==> config.mk <==
export PLATFORM = asap7
export DESIGN_NAME = control_sequencer
export DESIGN_NICKNAME = d
export VERILOG_FILES = /design/src/rtl/control_sequencer.sv
export SDC_FILE = /design/constraint.sdc
export NUM_CORES = 1
export LEC_CHECK = 0
export ABC_AREA = 1
export BUFFER_PORTS_ARGS = -buffer_cell BUFx2_ASAP7_75t_R
export CORE_ASPECT_RATIO = 1.2
export CORE_UTILIZATION = 39
export CORNER = TC
export DETAILED_ROUTE_END_ITERATION = 10
export PLACE_DENSITY = 0.72
export SYNTH_ARGS = -nofsm -noshare
export SYNTH_HDL_FRONTEND = slang
export SYNTH_SLANG_ARGS = --single-unit
==> constraint.sdc <==
# times in ps, capacitances in fF
create_clock -name clk -period 300 [get_ports clk]
set_clock_uncertainty 15 [all_clocks]
set_input_delay 30 -clock clk [delete_from_list [all_inputs] [get_ports clk]]
set_output_delay 30 -clock clk [all_outputs]
set_load 2 [all_outputs]
==> src/rtl/control_sequencer.sv <==
// Multi-cycle microsequencer producing the datapath control word from IR0 and its T-state counter.
// Define CTRL_SEQ_JZ_EN to turn opcode 0 into a conditional jump (JZ a16) instead of NOP.

`ifndef OPCODEWORD_OPCODE_RANGE
`define OPCODEWORD_OPCODE_RANGE 7:5
`endif
`ifndef CB_ALU_OPCODE_RANGE
`define CB_ALU_OPCODE_RANGE 32:28
`endif
`ifndef CB_MID_RANGE
`define CB_MID_RANGE 27:22
`endif
`ifndef CB_SID_RANGE
`define CB_SID_RANGE 21:16
`endif
`ifndef CB_AMID_RANGE
`define CB_AMID_RANGE 15:14
`endif
`ifndef CB_MID_EN_RANGE
`define CB_MID_EN_RANGE 13
`endif
`ifndef CB_SID_EN_RANGE
`define CB_SID_EN_RANGE 12
`endif
`ifndef CB_PC_INR_RANGE
`define CB_PC_INR_RANGE 11
`endif
`ifndef CB_HLT_RANGE
`define CB_HLT_RANGE 10
`endif
`ifndef CB_CLR_TIMER_RANGE
`define CB_CLR_TIMER_RANGE 9
`endif

module control_sequencer #(
    parameter int CB_WIDTH      = 33,
    parameter int ZERO_FLAG_BIT = 0
) (
    input  logic                clk,
    input  logic                reset,
    input  logic                hlt,
    input  logic [7:0]          ir0,
    input  logic [3:0]          alu_status,
    output logic [CB_WIDTH-1:0] control_bus,
    output logic [2:0]          t_state,
    output logic                halted,
    output logic                instr_done
);

    typedef enum logic [1:0] {FETCH, EXEC, STALL, HALT} state_t;

    localparam logic [5:0] ID_IR0 = 6'd0;
    localparam logic [5:0] ID_A   = 6'd2;
    localparam logic [5:0] ID_B   = 6'd3;
    localparam logic [5:0] ID_M   = 6'd4;
    localparam logic [5:0] ID_AR0 = 6'd7;
    localparam logic [5:0] ID_AR1 = 6'd8;
    localparam logic [5:0] ID_PC0 = 6'd9;
    localparam logic [5:0] ID_PC1 = 6'd10;
    localparam logic [5:0] ID_ALU = 6'd18;
    localparam logic [1:0] AMID_PC = 2'd0;
    localparam logic [1:0] AMID_AR = 2'd1;

    localparam logic [2:0] OP_NOP = 3'd0;
    localparam logic [2:0] OP_LDA = 3'd1;
    localparam logic [2:0] OP_LDB = 3'd2;
    localparam logic [2:0] OP_ADD = 3'd3;
    localparam logic [2:0] OP_SUB = 3'd4;
    localparam logic [2:0] OP_STA = 3'd5;
    localparam logic [2:0] OP_JMP = 3'd6;
    localparam logic [2:0] OP_HLT = 3'd7;

    state_t        state, next_state;
    logic [2:0]    t_cnt, next_t;
    logic [2:0]    opcode;
    logic [5:0]    mid_f, sid_f;
    logic [1:0]    amid_f;
    logic          mv_en, pc_inr, hlt_f, last_step, halt_o;
    logic [CB_WIDTH-1:0] cb_word;
    logic          unused_inputs;

    assign opcode        = ir0[`OPCODEWORD_OPCODE_RANGE];
    assign unused_inputs = ^{ir0, alu_status, ZERO_FLAG_BIT[0]};

`ifdef CTRL_SEQ_JZ_EN
    logic zero_flag;
    assign zero_flag = alu_status[ZERO_FLAG_BIT];
`endif

    always_ff @(posedge clk or negedge reset) begin
        if (!reset) begin
            state <= FETCH;
            t_cnt <= '0;
        end else begin
            state <= next_state;
            t_cnt <= next_t;
        end
    end

    // HLT stays parked on T1; every other instruction returns to T0 after its last step.
    always_comb begin
        next_state = state;
        next_t     = t_cnt;
        case (state)
            FETCH, STALL: begin
                if (hlt) begin
                    next_state = STALL;
                    next_t     = 3'd0;
                end else begin
                    next_state = EXEC;
                    next_t     = 3'd1;
                end
            end
            EXEC: begin
                if (last_step) begin
                    next_state = FETCH;
                    next_t     = 3'd0;
                end else if (opcode == OP_HLT) begin
                    next_state = HALT;
                end else begin
                    next_t = t_cnt + 3'd1;
                end
            end
            HALT:    next_state = HALT;
            default: begin
                next_state = FETCH;
                next_t     = 3'd0;
            end
        endcase
    end

    // MID names the bus source and SID the destination of each transfer.
    always_comb begin
        mid_f     = '0;
        sid_f     = '0;
        amid_f    = AMID_PC;
        mv_en     = 1'b0;
        pc_inr    = 1'b0;
        hlt_f     = 1'b0;
        last_step = 1'b0;
        halt_o    = 1'b0;
        case (state)
            FETCH, STALL: begin
                if (!hlt) begin
                    mid_f  = ID_M;
                    sid_f  = ID_IR0;
                    mv_en  = 1'b1;
                    pc_inr = 1'b1;
                end
            end
            EXEC: begin
                case (opcode)
`ifdef CTRL_SEQ_JZ_EN
                    OP_NOP: begin
                        mv_en = 1'b1;
                        case (t_cnt)
                            3'd1: begin mid_f = ID_M;   sid_f = ID_AR0; pc_inr = 1'b1; end
                            3'd2: begin mid_f = ID_M;   sid_f = ID_AR1; pc_inr = 1'b1; last_step = !zero_flag; end
                            3'd3: begin mid_f = ID_AR0; sid_f = ID_PC0; end
                            default: begin mid_f = ID_AR1; sid_f = ID_PC1; last_step = 1'b1; end
                        endcase
                    end
`else
                    OP_NOP: last_step = 1'b1;
`endif
                    OP_LDA: begin
                        mid_f = ID_M; sid_f = ID_A; mv_en = 1'b1; pc_inr = 1'b1; last_step = 1'b1;
                    end
                    OP_LDB: begin
                        mid_f = ID_M; sid_f = ID_B; mv_en = 1'b1; pc_inr = 1'b1; last_step = 1'b1;
                    end
                    OP_ADD, OP_SUB: begin
                        mid_f = ID_ALU; sid_f = ID_A; mv_en = 1'b1; last_step = 1'b1;
                    end
                    OP_STA: begin
                        mv_en = 1'b1;
                        case (t_cnt)
                            3'd1: begin mid_f = ID_M; sid_f = ID_AR0; pc_inr = 1'b1; end
                            3'd2: begin mid_f = ID_M; sid_f = ID_AR1; pc_inr = 1'b1; end
                            default: begin amid_f = AMID_AR; mid_f = ID_A; sid_f = ID_M; last_step = 1'b1; end
                        endcase
                    end
                    OP_JMP: begin
                        mv_en = 1'b1;
                        case (t_cnt)
                            3'd1: begin mid_f = ID_M;   sid_f = ID_AR0; pc_inr = 1'b1; end
                            3'd2: begin mid_f = ID_M;   sid_f = ID_AR1; pc_inr = 1'b1; end
                            3'd3: begin mid_f = ID_AR0; sid_f = ID_PC0; end
                            default: begin mid_f = ID_AR1; sid_f = ID_PC1; last_step = 1'b1; end
                        endcase
                    end
                    default: begin
                        hlt_f  = 1'b1;
                        halt_o = 1'b1;
                    end
                endcase
            end
            HALT: begin
                hlt_f  = 1'b1;
                halt_o = 1'b1;
            end
            default: ;
        endcase
    end

    // Holding reset low forces the whole word off, not just the state.
    always_comb begin
        cb_word = '0;
        cb_word[`CB_ALU_OPCODE_RANGE] = {2'b00, opcode};
        cb_word[`CB_MID_RANGE]        = mid_f;
        cb_word[`CB_SID_RANGE]        = sid_f;
        cb_word[`CB_AMID_RANGE]       = amid_f;
        cb_word[`CB_MID_EN_RANGE]     = mv_en;
        cb_word[`CB_SID_EN_RANGE]     = mv_en;
        cb_word[`CB_PC_INR_RANGE]     = pc_inr;
        cb_word[`CB_HLT_RANGE]        = hlt_f;
        cb_word[`CB_CLR_TIMER_RANGE]  = last_step;
        control_bus = reset ? cb_word : '0;
    end

    assign t_state    = t_cnt;
    assign halted     = reset & halt_o;
    assign instr_done = reset & last_step;

    a_t4_ends: assert property (@(posedge clk) disable iff (!reset)
        (state == EXEC && t_cnt == 3'd4) |-> last_step);
    a_no_pc_collision: assert property (@(posedge clk) disable iff (!reset)
        pc_inr |-> (sid_f != ID_PC0 && sid_f != ID_PC1));

endmodule
==> flow_summary_export.csv, run 1 <==
group,metric,value,unit
worst_hold_path,whs_path_depth,3,
worst_setup_path,start_kind,"flop",
power_and_ir_drop,power.share.combinational,74.7,%
synth,yosysSeqAreaShare,16.4,%
sta,slew_viol_final,0,
worst_setup_path,crit_chain,"BUFx3 > BUFx3 > NOR2x1 > OA211x2 > OA21x2 > BUFx2",
synth,yosys.area.top_type,"DFFASRHQNx1",
floorplan,num_rows,21,
worst_setup_path,critPathSlowestCell,"DFFASRHQNx1",
synth,ys_warn_count,1,
power_and_ir_drop,ir_worst_vdd,5890,uV
synth,synth_cell_types,30,
final_layout,antenna_cells,0,
sta,setup_viol,0,
synth,synth-seq-cells,5,
clock_network,insertion_delay,35,ps
floorplan,die_h,7.96,um
power_and_ir_drop,powerDensity,16200,mW/mm2
floorplan,die-area,55.5,um2
worst_setup_path,r2r-end,"t_state[2]",
synth,post-synth-top-count-cell,"BUFx2",
synth,synthFlopType,"DFFASRHQNx1",
sta,tightestPinTransition,53.3,ps
synth,async_flop_share,100,%
power_and_ir_drop,seqPwrFrac,16.9,%
floorplan,core,27.9,um2
worst_setup_path,reg2reg_depth,8,
global_route,grt_pass1_vias,943,
power_and_ir_drop,p_leak,12.9,nW
worst_setup_path,critPathMostFrequentCell,"BUFx3",
sta,rsz0062_at_grt,"false",
power_and_ir_drop,power_switching,0.000123,W
worst_setup_path,cp_num_buf_inv,3,
detailed_routing,wl_m4,12,um
global_route,gr-total-overflow,0,
worst_setup_path,reg2reg_slack,27,ps
worst_setup_path,critical_path_arrival,248,ps
worst_hold_path,worstHoldStart,"hlt",
worst_setup_path,cp.required,255,ps
detailed_routing,drc,0,
clock_network,path_clk_slew,12,ps
placement,finalWeightedCongestion,0.480,
power_and_ir_drop,switching_share,48.6,%
sta,hold-worst-slack,13.2,ps
clock_network,cts_buffers,3,
detailed_routing,drt_iter0_drc,5,
detailed_routing,ant_nets,0,
clock_network,cts_tree,"done",
synth,synthCells,108,
detailed_routing,post_drt_wl_per_cell,1.12,um
synth,ys_top_cells_by_count,"BUFx2 (18), AND2x2 (10), INVx1 (10), INVx2 (7)",
placement,dpl.hpwl,196,um
final_layout,syn_to_final_growth,36.1,%
status,outcome,"finished, final reports clean",
clock_network,clockRootBuffer,"BUFx2",
worst_setup_path,crit_path_end_kind,"output pin",
synth,avgSynthCellArea,0.107,um2
placement,pre_cts_ws,27.9,ps
worst_setup_path,crit_path_max_incr_delay,74,ps
clock_network,clkSinkCount,5,
sta,slew_headroom,83.3,%
detailed_routing,wirelength,219,um
worst_setup_path,reg2reg_from,"state[0]",
worst_setup_path,cp_max_fo,4,
placement,port_buffers,28,
worst_hold_path,holdCritPathClass,"input pin to flop",
clock_network,htree_levels,1,
floorplan,start_util,41.5,%
synth,synth_top_area_share,16.4,%
power_and_ir_drop,pwr-share-clk,8.4,%
detailed_routing,wl_m2,72,um
global_route,grt_pass1_wl,358,um
global_route,grt_max_degree,9,
sta,period_needed,293,ps
sta,hold_violations,0,
global_route,grt.total_usage,4.86,%
floorplan,die_x,6.97,um
detailed_routing,via_count,920,
sta,post-route-period-util,97.6,%
synth,syn_area,11.6,um2
sta,max_freq,3410,MHz
detailed_routing,via_per_inst,4.69,
worst_hold_path,min_to,"state[0]",
job,cap_violations,0,
synth,ys_top_cells_by_area,"DFFASRHQNx1 (16%), BUFx2 (11%), AND2x2 (7.6%), OA21x2 (5.3%), NOR2x2 (5.0%)",
worst_setup_path,critical_path.top_delay_family,"flip-flops",
detailed_routing,m3WireLength,108,um
detailed_routing,first_pass_iters,2,
clock_network,clock_path_buffers,2,
worst_setup_path,crit_type,"flop to output pin",
sta,setup-tns-final,0,ps
final_layout,nets,170,
floorplan,io_pins,53,
final_layout,drive_gt1_share,56.5,%
sta,setup_ws,7.08,ps
power_and_ir_drop,p_int,0.000131,W
worst_setup_path,worstSetupPathDepth,6,
==> state kept, by name (all words and copies together), names as in the netlist <==
register	cells
t_state	3
state	2
==> through the flow <==
stage / instances / utilization (%) / instance area (um2) / total power (W)
final: 196 / 56.5 / 15.7 / 0.000254
after global routing: 196 / 56.5 / 15.7 / 0.000265
after CTS: 192 / 55.0 / 15.3 / 0.000247
after detailed placement: 179 / 51.2 / 14.3 / 0.000211
after global placement: 179 / 51.2 / 14.3 / 0.000209
after floorplan: 126 / - / 12.3 / 0.000185
==> power by group through the flow <==
| stage | logic (W) | clock network, W | registers (W) |
|---|---|---|---|
| 6_report | 0.000190 | 0.0000212 | 0.0000430 |
| 5_1_grt | 0.000199 | 0.0000222 | 0.0000437 |
| 4_1_cts | 0.000182 | 0.0000218 | 0.0000431 |
| 3_5_place_dp | 0.000165 | 0 | 0.0000465 |
| 3_3_place_gp | 0.000163 | 0 | 0.0000459 |
| 2_1_floorplan | 0.000141 | 0 | 0.0000447 |
==> worst register-to-register path: cells and delay by family, from the launching register on <==
kind            cells  stage delay, ps
simple gates        4              70
xor+xnor            1              31
buf+inv             2              47
compound gates      1              25
flops               1              68
==> worst max-delay path by stage <==
stage | startpoint | to | slack (ps)
after detailed placement | t_state[0] | control_bus[9] | 28
after floorplan | state[0] | control_bus[13] | 22
after global routing | state[0] | control_bus[13] | 1
after CTS | t_state[0] | control_bus[19] | 2
after global placement | t_state[0] | instr_done | 29
final | t_state[0] | control_bus[16] | 7
==> layer usage <==
| layer | track usage (%) | vias to the layer above | part of all wire, % |
|---|---|---|---|
| M3 | 10.8 | 49 | 49 |
| M6 | 0 | 0 | 0 |
| M2 | 8.23 | 452 | 33 |
| M7 | 0 | - | 0 |
| M4 | 1.41 | 30 | 5.5 |
| M5 | 3.35 | 0 | 11 |
| M1 | - | 389 | - |
==> cells in the final DEF, fill, tap and decap left out, types with 2 or more instances in the layout <==
master and n:
BUFx3 13, AND2x2 10, NOR2x1 6, NAND2x1 5
NAND3x1 3, OAI21x1 3, XOR2x2 2, NAND2x2 3
NOR2x2 4, TIEHIx1 5, BUFx2 35, AND3x1 4
AOI21x1 5, TIELOx1 15, OA21x2 6, DFFASRHQNx1 5
INVx2 8, AO21x1 2, INVx1 9
==> cell families (layout without fill, tap and decap cells) <==
logic type	count (synthesis)	after routing	share of synthesized area, %
and+or+nand+nor	38	38	34.8
buffers and inverters	38	66	21.8
AOI/OAI and AO/OA	22	22	21.9
DFF	5	5	16.4
xor gates and xnor gates	3	3	4.29
other	2	20	0.757
==> cell type report <==
| cell class | count | area [um2] |
|---|---|---|
| sequential | 5 | 1.90 |
| fill | 174 | 12.1 |
| multi-input combinational | 63 | 7.12 |
| timing repair buffer | 44 | 3.40 |
| tap | 42 | 1.22 |
| clock buffer | 4 | 0.292 |
| tie | 20 | 0.875 |
| inverter | 18 | 0.933 |
==> repair_timing <==
| action | CTS | global route |
|---|---|---|
| pin swaps | 1 | 0 |
| resized for setup | 1 | 1 |
| hold endpoints to repair | 6 | 0 |
| endpoints found under the setup margin | 6 | 6 |
| setup buffers | 6 | 4 |
| hold buffers | 3 | 0 |
(Power assumes the default switching activity.)
==> run 2: changes to the inputs <==
--- a/config.mk
+++ b/config.mk
@@ -10,6 +10,7 @@
 export CORE_ASPECT_RATIO = 1.2
 export CORE_UTILIZATION = 39
 export CORNER = TC
+export CTS_CLUSTER_DIAMETER = 5
 export DETAILED_ROUTE_END_ITERATION = 10
 export PLACE_DENSITY = 0.72
 export SYNTH_ARGS = -nofsm -noshare
==> constraint.sdc (replaced) <==
# times in ps, capacitances in fF
create_clock -name clk -period 300 [get_ports clk]
set_clock_uncertainty 15 [all_clocks]
set_input_delay 30 -clock clk [delete_from_list [all_inputs] [get_ports clk]]
set_output_delay 30 -clock clk [all_outputs]
set_load 10 [all_outputs]
==> flow_summary_export.csv, run 2 (same netlist as run 1, synthesis figures left out) <==
group,metric,value,unit
status,outcome,"finished, final reports clean",
placement,port_buffers,28,
final_layout,syn_to_final_growth,47.8,%
final_layout,post-route-util,61.3,%
floorplan,start_util,41.5,%
floorplan,die_h,7.96,um
worst_setup_path,reg2reg_from,"state[0]",
detailed_routing,m3WireLength,122,um
clock_network,htree_levels,1,
final_layout,largest_register_ffs,3,
power_and_ir_drop,p_leak,16.3,nW
placement,finalWeightedCongestion,0.466,
final_layout,drive_gt1_share,59.2,%
clock_network,clock_path_buffers,2,
power_and_ir_drop,p_total,0.000344,W
detailed_routing,wl_m2,68,um
global_route,grt_max_degree,11,
placement,dp_cells,182,
final_layout,antenna_cells,0,
placement,pre_cts_ws,10.5,ps
sta,rsz0062_at_grt,"true",
worst_setup_path,crit_path_start,"t_state[0]",
detailed_routing,first_pass_iters,2,
global_route,gr-total-overflow,0,
global_route,grt_pass1_vias,974,
final_layout,nets,173,
worst_setup_path,reg2reg_slack,42,ps
worst_setup_path,cp.required,255,ps
sta,hold_violations,0,
worst_setup_path,crit_path_end_kind,"output pin",
detailed_routing,ant_nets,0,
detailed_routing,via_count,938,
worst_setup_path,r2r-end,"t_state[2]",
sta,tightestPinTransition,52.7,ps
sta,setup_viol,0,
placement,dpl.hpwl,210,um
worst_hold_path,holdCritPathClass,"input pin to asynchronous set/reset pin",
floorplan,num_rows,21,
floorplan,core,27.9,um2
sta,slew_viol_final,0,
worst_setup_path,start_kind,"flop",
worst_setup_path,critPathMostFrequentCell,"BUFx6f",
sta,setup_ws,0.332,ps
clock_network,cts_buffers,3,
job,cap_violations,0,
power_and_ir_drop,ir_worst_vdd,7560,uV
detailed_routing,drc,0,
worst_setup_path,critPathSlowestCell,"DFFASRHQNx1",
clock_network,cts_tree,"done",
final_layout,final_cell_mix,"BUFx2 (23), BUFx3 (17), TIELOx1 (15)",
detailed_routing,wl_m4,9,um
floorplan,die-area,55.5,um2
global_route,grt.total_usage,5.27,%
sta,hold-worst-slack,6.71,ps
clock_network,clockRootBuffer,"BUFx2",
sta,max_freq,3340,MHz
detailed_routing,drt_iter0_drc,11,
global_route,grt_pass1_wl,399,um
detailed_routing,wirelength,229,um
worst_setup_path,crit_chain,"BUFx6f > INVx3 > AND3x1 > INVx1 > AO22x1 > AND2x2 > BUFx6f",
sta,period_needed,300,ps
clock_network,clkSinkCount,5,
detailed_routing,post_drt_wl_per_cell,1.15,um
detailed_routing,via_per_inst,4.71,
clock_network,insertion_delay,35,ps
worst_setup_path,reg2reg_depth,7,
worst_setup_path,crit_path_max_incr_delay,72,ps
clock_network,path_clk_slew,12,ps
worst_setup_path,critical_path_arrival,255,ps
sta,post-route-period-util,99.9,%
power_and_ir_drop,powerDensity,20200,mW/mm2
sta,slew_headroom,83.5,%
final_layout,final_common_cell,"BUFx2",
worst_setup_path,cp_max_fo,3,
worst_setup_path,crit_type,"flop to output pin",
final_layout,fin_cells,199,
floorplan,io_pins,53,
floorplan,die_x,6.97,um
[run 2: changes by cell type in the layout (fill, tap and decap cells not counted), sizes merged]
cell  delta
BUF      +3
[run 2: critical path, delay by kind of cell (launching register included)]
family                 cells  cell delay [ps]
DFF                        1               72
buffers and inverters      4               72
AOI/OAI and AO/OA          1               26
and+or+nand+nor            2               48
[run 2: report_power, final]
part,leakage (nW),switching (W),internal (W)
Clock,0.273,0.00000754,0.0000133
Sequential,0.881,0.0000101,0.0000322
Combinational,15.1,0.000177,0.000105
Total,16.3,0.000194,0.000150
[run 2: what timing repair did]
| item | 4_1_cts | 5_1_grt |
|---|---|---|
| endpoints found under the hold margin | 6 | 0 |
| hold buffers | 2 | 0 |
| resized for setup | 26 | 7 |
| pin swaps | 4 | 3 |
| setup buffers | 8 | 3 |
| setup endpoints to repair | 10 | 11 |
[run 2: layer usage]
metal  GRT usage [%]  part of all wire (%)  up-vias
M6                 0                     0        0
M1                 -                     -      395
M3              12.3                    53       52
M5              3.27                    12        0
M4              1.18                   3.9       30
M7                 0                     0        -
M2              8.90                    30      461
[run 2: layout make-up]
class / count / area, um2
fillers: 167 / 10.8
multi-input cells: 63 / 7.44
repair buffers: 47 / 4.39
flip-flops and latches: 5 / 1.90
well taps: 42 / 1.22
inverters: 18 / 0.977
tie cells: 20 / 0.875
clock buffers: 4 / 0.292
[run 2: worst max path at each step]
stage	endpoint	slack (ps)	cells after the start
2_1_floorplan	control_bus[13]	-2	8
3_3_place_gp	instr_done	12	6
3_5_place_dp	instr_done	11	6
4_1_cts	control_bus[19]	-0.8	7
5_1_grt	control_bus[19]	-10	7
6_report	control_bus[19]	0.3	7
[run 2: through the flow]
step / setup TNS, ps / cell area, um2
after floorplan: -1.75 / 12.7
after global placement: 0 / 14.8
after detailed placement: 0 / 14.8
after CTS: -0.793 / 16.6
after global routing: -28.8 / 17.1
final: 0 / 17.1
==> run 3: changes to the inputs <==
--- a/config.mk
+++ b/config.mk
@@ -13,6 +13,7 @@
 export CTS_CLUSTER_DIAMETER = 5
 export DETAILED_ROUTE_END_ITERATION = 10
 export PLACE_DENSITY = 0.72
+export SETUP_SLACK_MARGIN = 20.0
 export SYNTH_ARGS = -nofsm -noshare
 export SYNTH_HDL_FRONTEND = slang
 export SYNTH_SLANG_ARGS = --single-unit
==> constraint.sdc (replaced) <==
# times in ps, capacitances in fF
create_clock -name clk -period 350 [get_ports clk]
set_clock_uncertainty 15 [all_clocks]
set_input_delay 35 -clock clk [delete_from_list [all_inputs] [get_ports clk]]
set_output_delay 35 -clock clk [all_outputs]
set_load 10 [all_outputs]
==> flow_summary_export.csv, run 3 (same netlist as run 1, synthesis figures left out) <==
group,metric,value,unit
status,outcome,"finished, final reports clean",
sta,slew_headroom,83.9,%
global_route,grt_pass1_vias,907,
sta,hold-worst-slack,2.42,ps
detailed_routing,drc,0,
power_and_ir_drop,p_leak,12.2,nW
placement,dpl.hpwl,189,um
clock_network,htree_levels,1,
global_route,grt.total_usage,4.96,%
clock_network,clockRootBuffer,"BUFx2",
final_layout,final_cell_mix,"BUFx2 (31), TIELOx1 (15), AND2x2 (10), INVx1 (10)",
detailed_routing,wirelength,212,um
clock_network,clkSinkCount,5,
sta,rsz0062_at_grt,"true",
clock_network,cts_tree,"done",
sta,tightestPinTransition,51.4,ps
floorplan,num_rows,21,
sta,setup-tns-final,0,ps
detailed_routing,drt_iter0_drc,19,
power_and_ir_drop,ir_worst_vdd,6350,uV
sta,max_freq,3080,MHz
detailed_routing,post_drt_wl_per_cell,1.14,um
worst_hold_path,holdCritPathClass,"input pin to flop",
final_layout,drive_gt1_share,52.8,%
worst_setup_path,crit_type,"flop to output pin",
clock_network,insertion_delay,35,ps
floorplan,die-area,55.5,um2
floorplan,die_h,7.96,um
power_and_ir_drop,pwr-share-clk,6.8,%
detailed_routing,first_pass_iters,2,
power_and_ir_drop,powerDensity,17300,mW/mm2
final_layout,antenna_cells,0,
floorplan,core,27.9,um2
detailed_routing,wl_m2,71,um
worst_setup_path,crit_path_end_kind,"output pin",
power_and_ir_drop,switching_share,60.1,%
worst_setup_path,critical_path_arrival,275,ps
power_and_ir_drop,power.share.combinational,79.8,%
final_layout,nets,160,
sta,period_needed,325,ps
global_route,grt_pass1_wl,364,um
final_layout,syn_to_final_growth,30.0,%
global_route,gr-total-overflow,0,
worst_setup_path,start_kind,"flop",
job,cap_violations,0,
final_layout,final_common_cell,"BUFx2",
detailed_routing,ant_nets,0,
final_layout,largest_register_ffs,3,
placement,port_buffers,28,
power_and_ir_drop,p_int,0.000104,W
worst_setup_path,cp_max_fo,6,
sta,hold_violations,0,
power_and_ir_drop,seqPwrFrac,13.3,%
floorplan,start_util,41.5,%
global_route,grt_max_degree,9,
clock_network,clock_path_buffers,2,
worst_setup_path,cp.required,300,ps
floorplan,io_pins,53,
sta,setup_viol,0,
power_and_ir_drop,power_switching,0.000156,W
floorplan,die_x,6.97,um
detailed_routing,wl_m4,12,um
sta,post-route-period-util,92.9,%
clock_network,cts_buffers,3,
detailed_routing,m3WireLength,99,um
placement,finalWeightedCongestion,0.488,
clock_network,path_clk_slew,11,ps
detailed_routing,via_count,876,
sta,slew_viol_final,0,
detailed_routing,via_per_inst,4.71,
run 3: layout make-up:
type / instances / area (um2)
clock buffer: 4 / 0.292
fill: 176 / 12.8
sequential: 5 / 1.90
tap: 42 / 1.22
tie: 20 / 0.875
inverter: 18 / 0.933
timing repair buffer: 34 / 2.70
multi-input combinational: 63 / 7.12
run 3: what timing repair did:
item	4_1_cts	5_1_grt
setup endpoints to repair	9	5
gates resized for setup	0	3
cloned	0	0
endpoints found under the hold margin	5	0
setup buffers	3	1
hold buffers	2	0
run 3: critical path, stage by stage (launching register included):
cell and delay [ps]:
DFFASRHQNx1 59, BUFx6f 26, XOR2x1 29, AOI21x1 26, NOR2x2 20, INVx1 17
AND2x2 24, BUFx2 37
run 3: layer usage:
metal | vias up | track usage [%] | part of all wire (%)
M1 | 370 | - | -
M2 | 420 | 9.16 | 33
M3 | 55 | 9.96 | 47
M4 | 31 | 1.41 | 5.7
M5 | 0 | 3.91 | 13
M6 | 0 | 0 | 0
M7 | - | 0 | 0
run 3: power by group through the flow:
stage,clock (W),combinational [W],sequential [W]
after floorplan,0,0.000175,0.0000387
after global placement,0,0.000185,0.0000436
after detailed placement,0,0.000186,0.0000440
after CTS,0.0000180,0.000204,0.0000360
after global routing,0.0000189,0.000216,0.0000351
final,0.0000178,0.000208,0.0000346
run 3: path summary, 6_finish.rpt:
path / start / end / slack (ps) / cells past startpoint
worst max register to register: state[0] / t_state[2] / 93 / 7
max in group asynchronous: reset / t_state[0] / 280 / 3
worst min-delay path: hlt / state[0] / 2 / 2
worst min register to register: state[0] / state[0] / 69 / 2
worst max-delay path: t_state[0] / control_bus[9] / 25 / 7
min in group asynchronous: reset / state[0] / 21 / 3
run 3: per-stage QoR:
step | std cells | worst slack, ps | util, % | total power (W) | cell area [um2]
2_1_floorplan | 126 | 25.3 | - | 0.000214 | 12.4
5_1_grt | 186 | 18.2 | 54.0 | 0.000270 | 15.0
3_5_place_dp | 176 | 45.7 | 50.5 | 0.000230 | 14.1
6_report | 186 | 25.0 | 54.0 | 0.000260 | 15.0
4_1_cts | 185 | 23.7 | 53.5 | 0.000258 | 14.9
3_3_place_gp | 176 | 47.3 | 50.5 | 0.000228 | 14.1
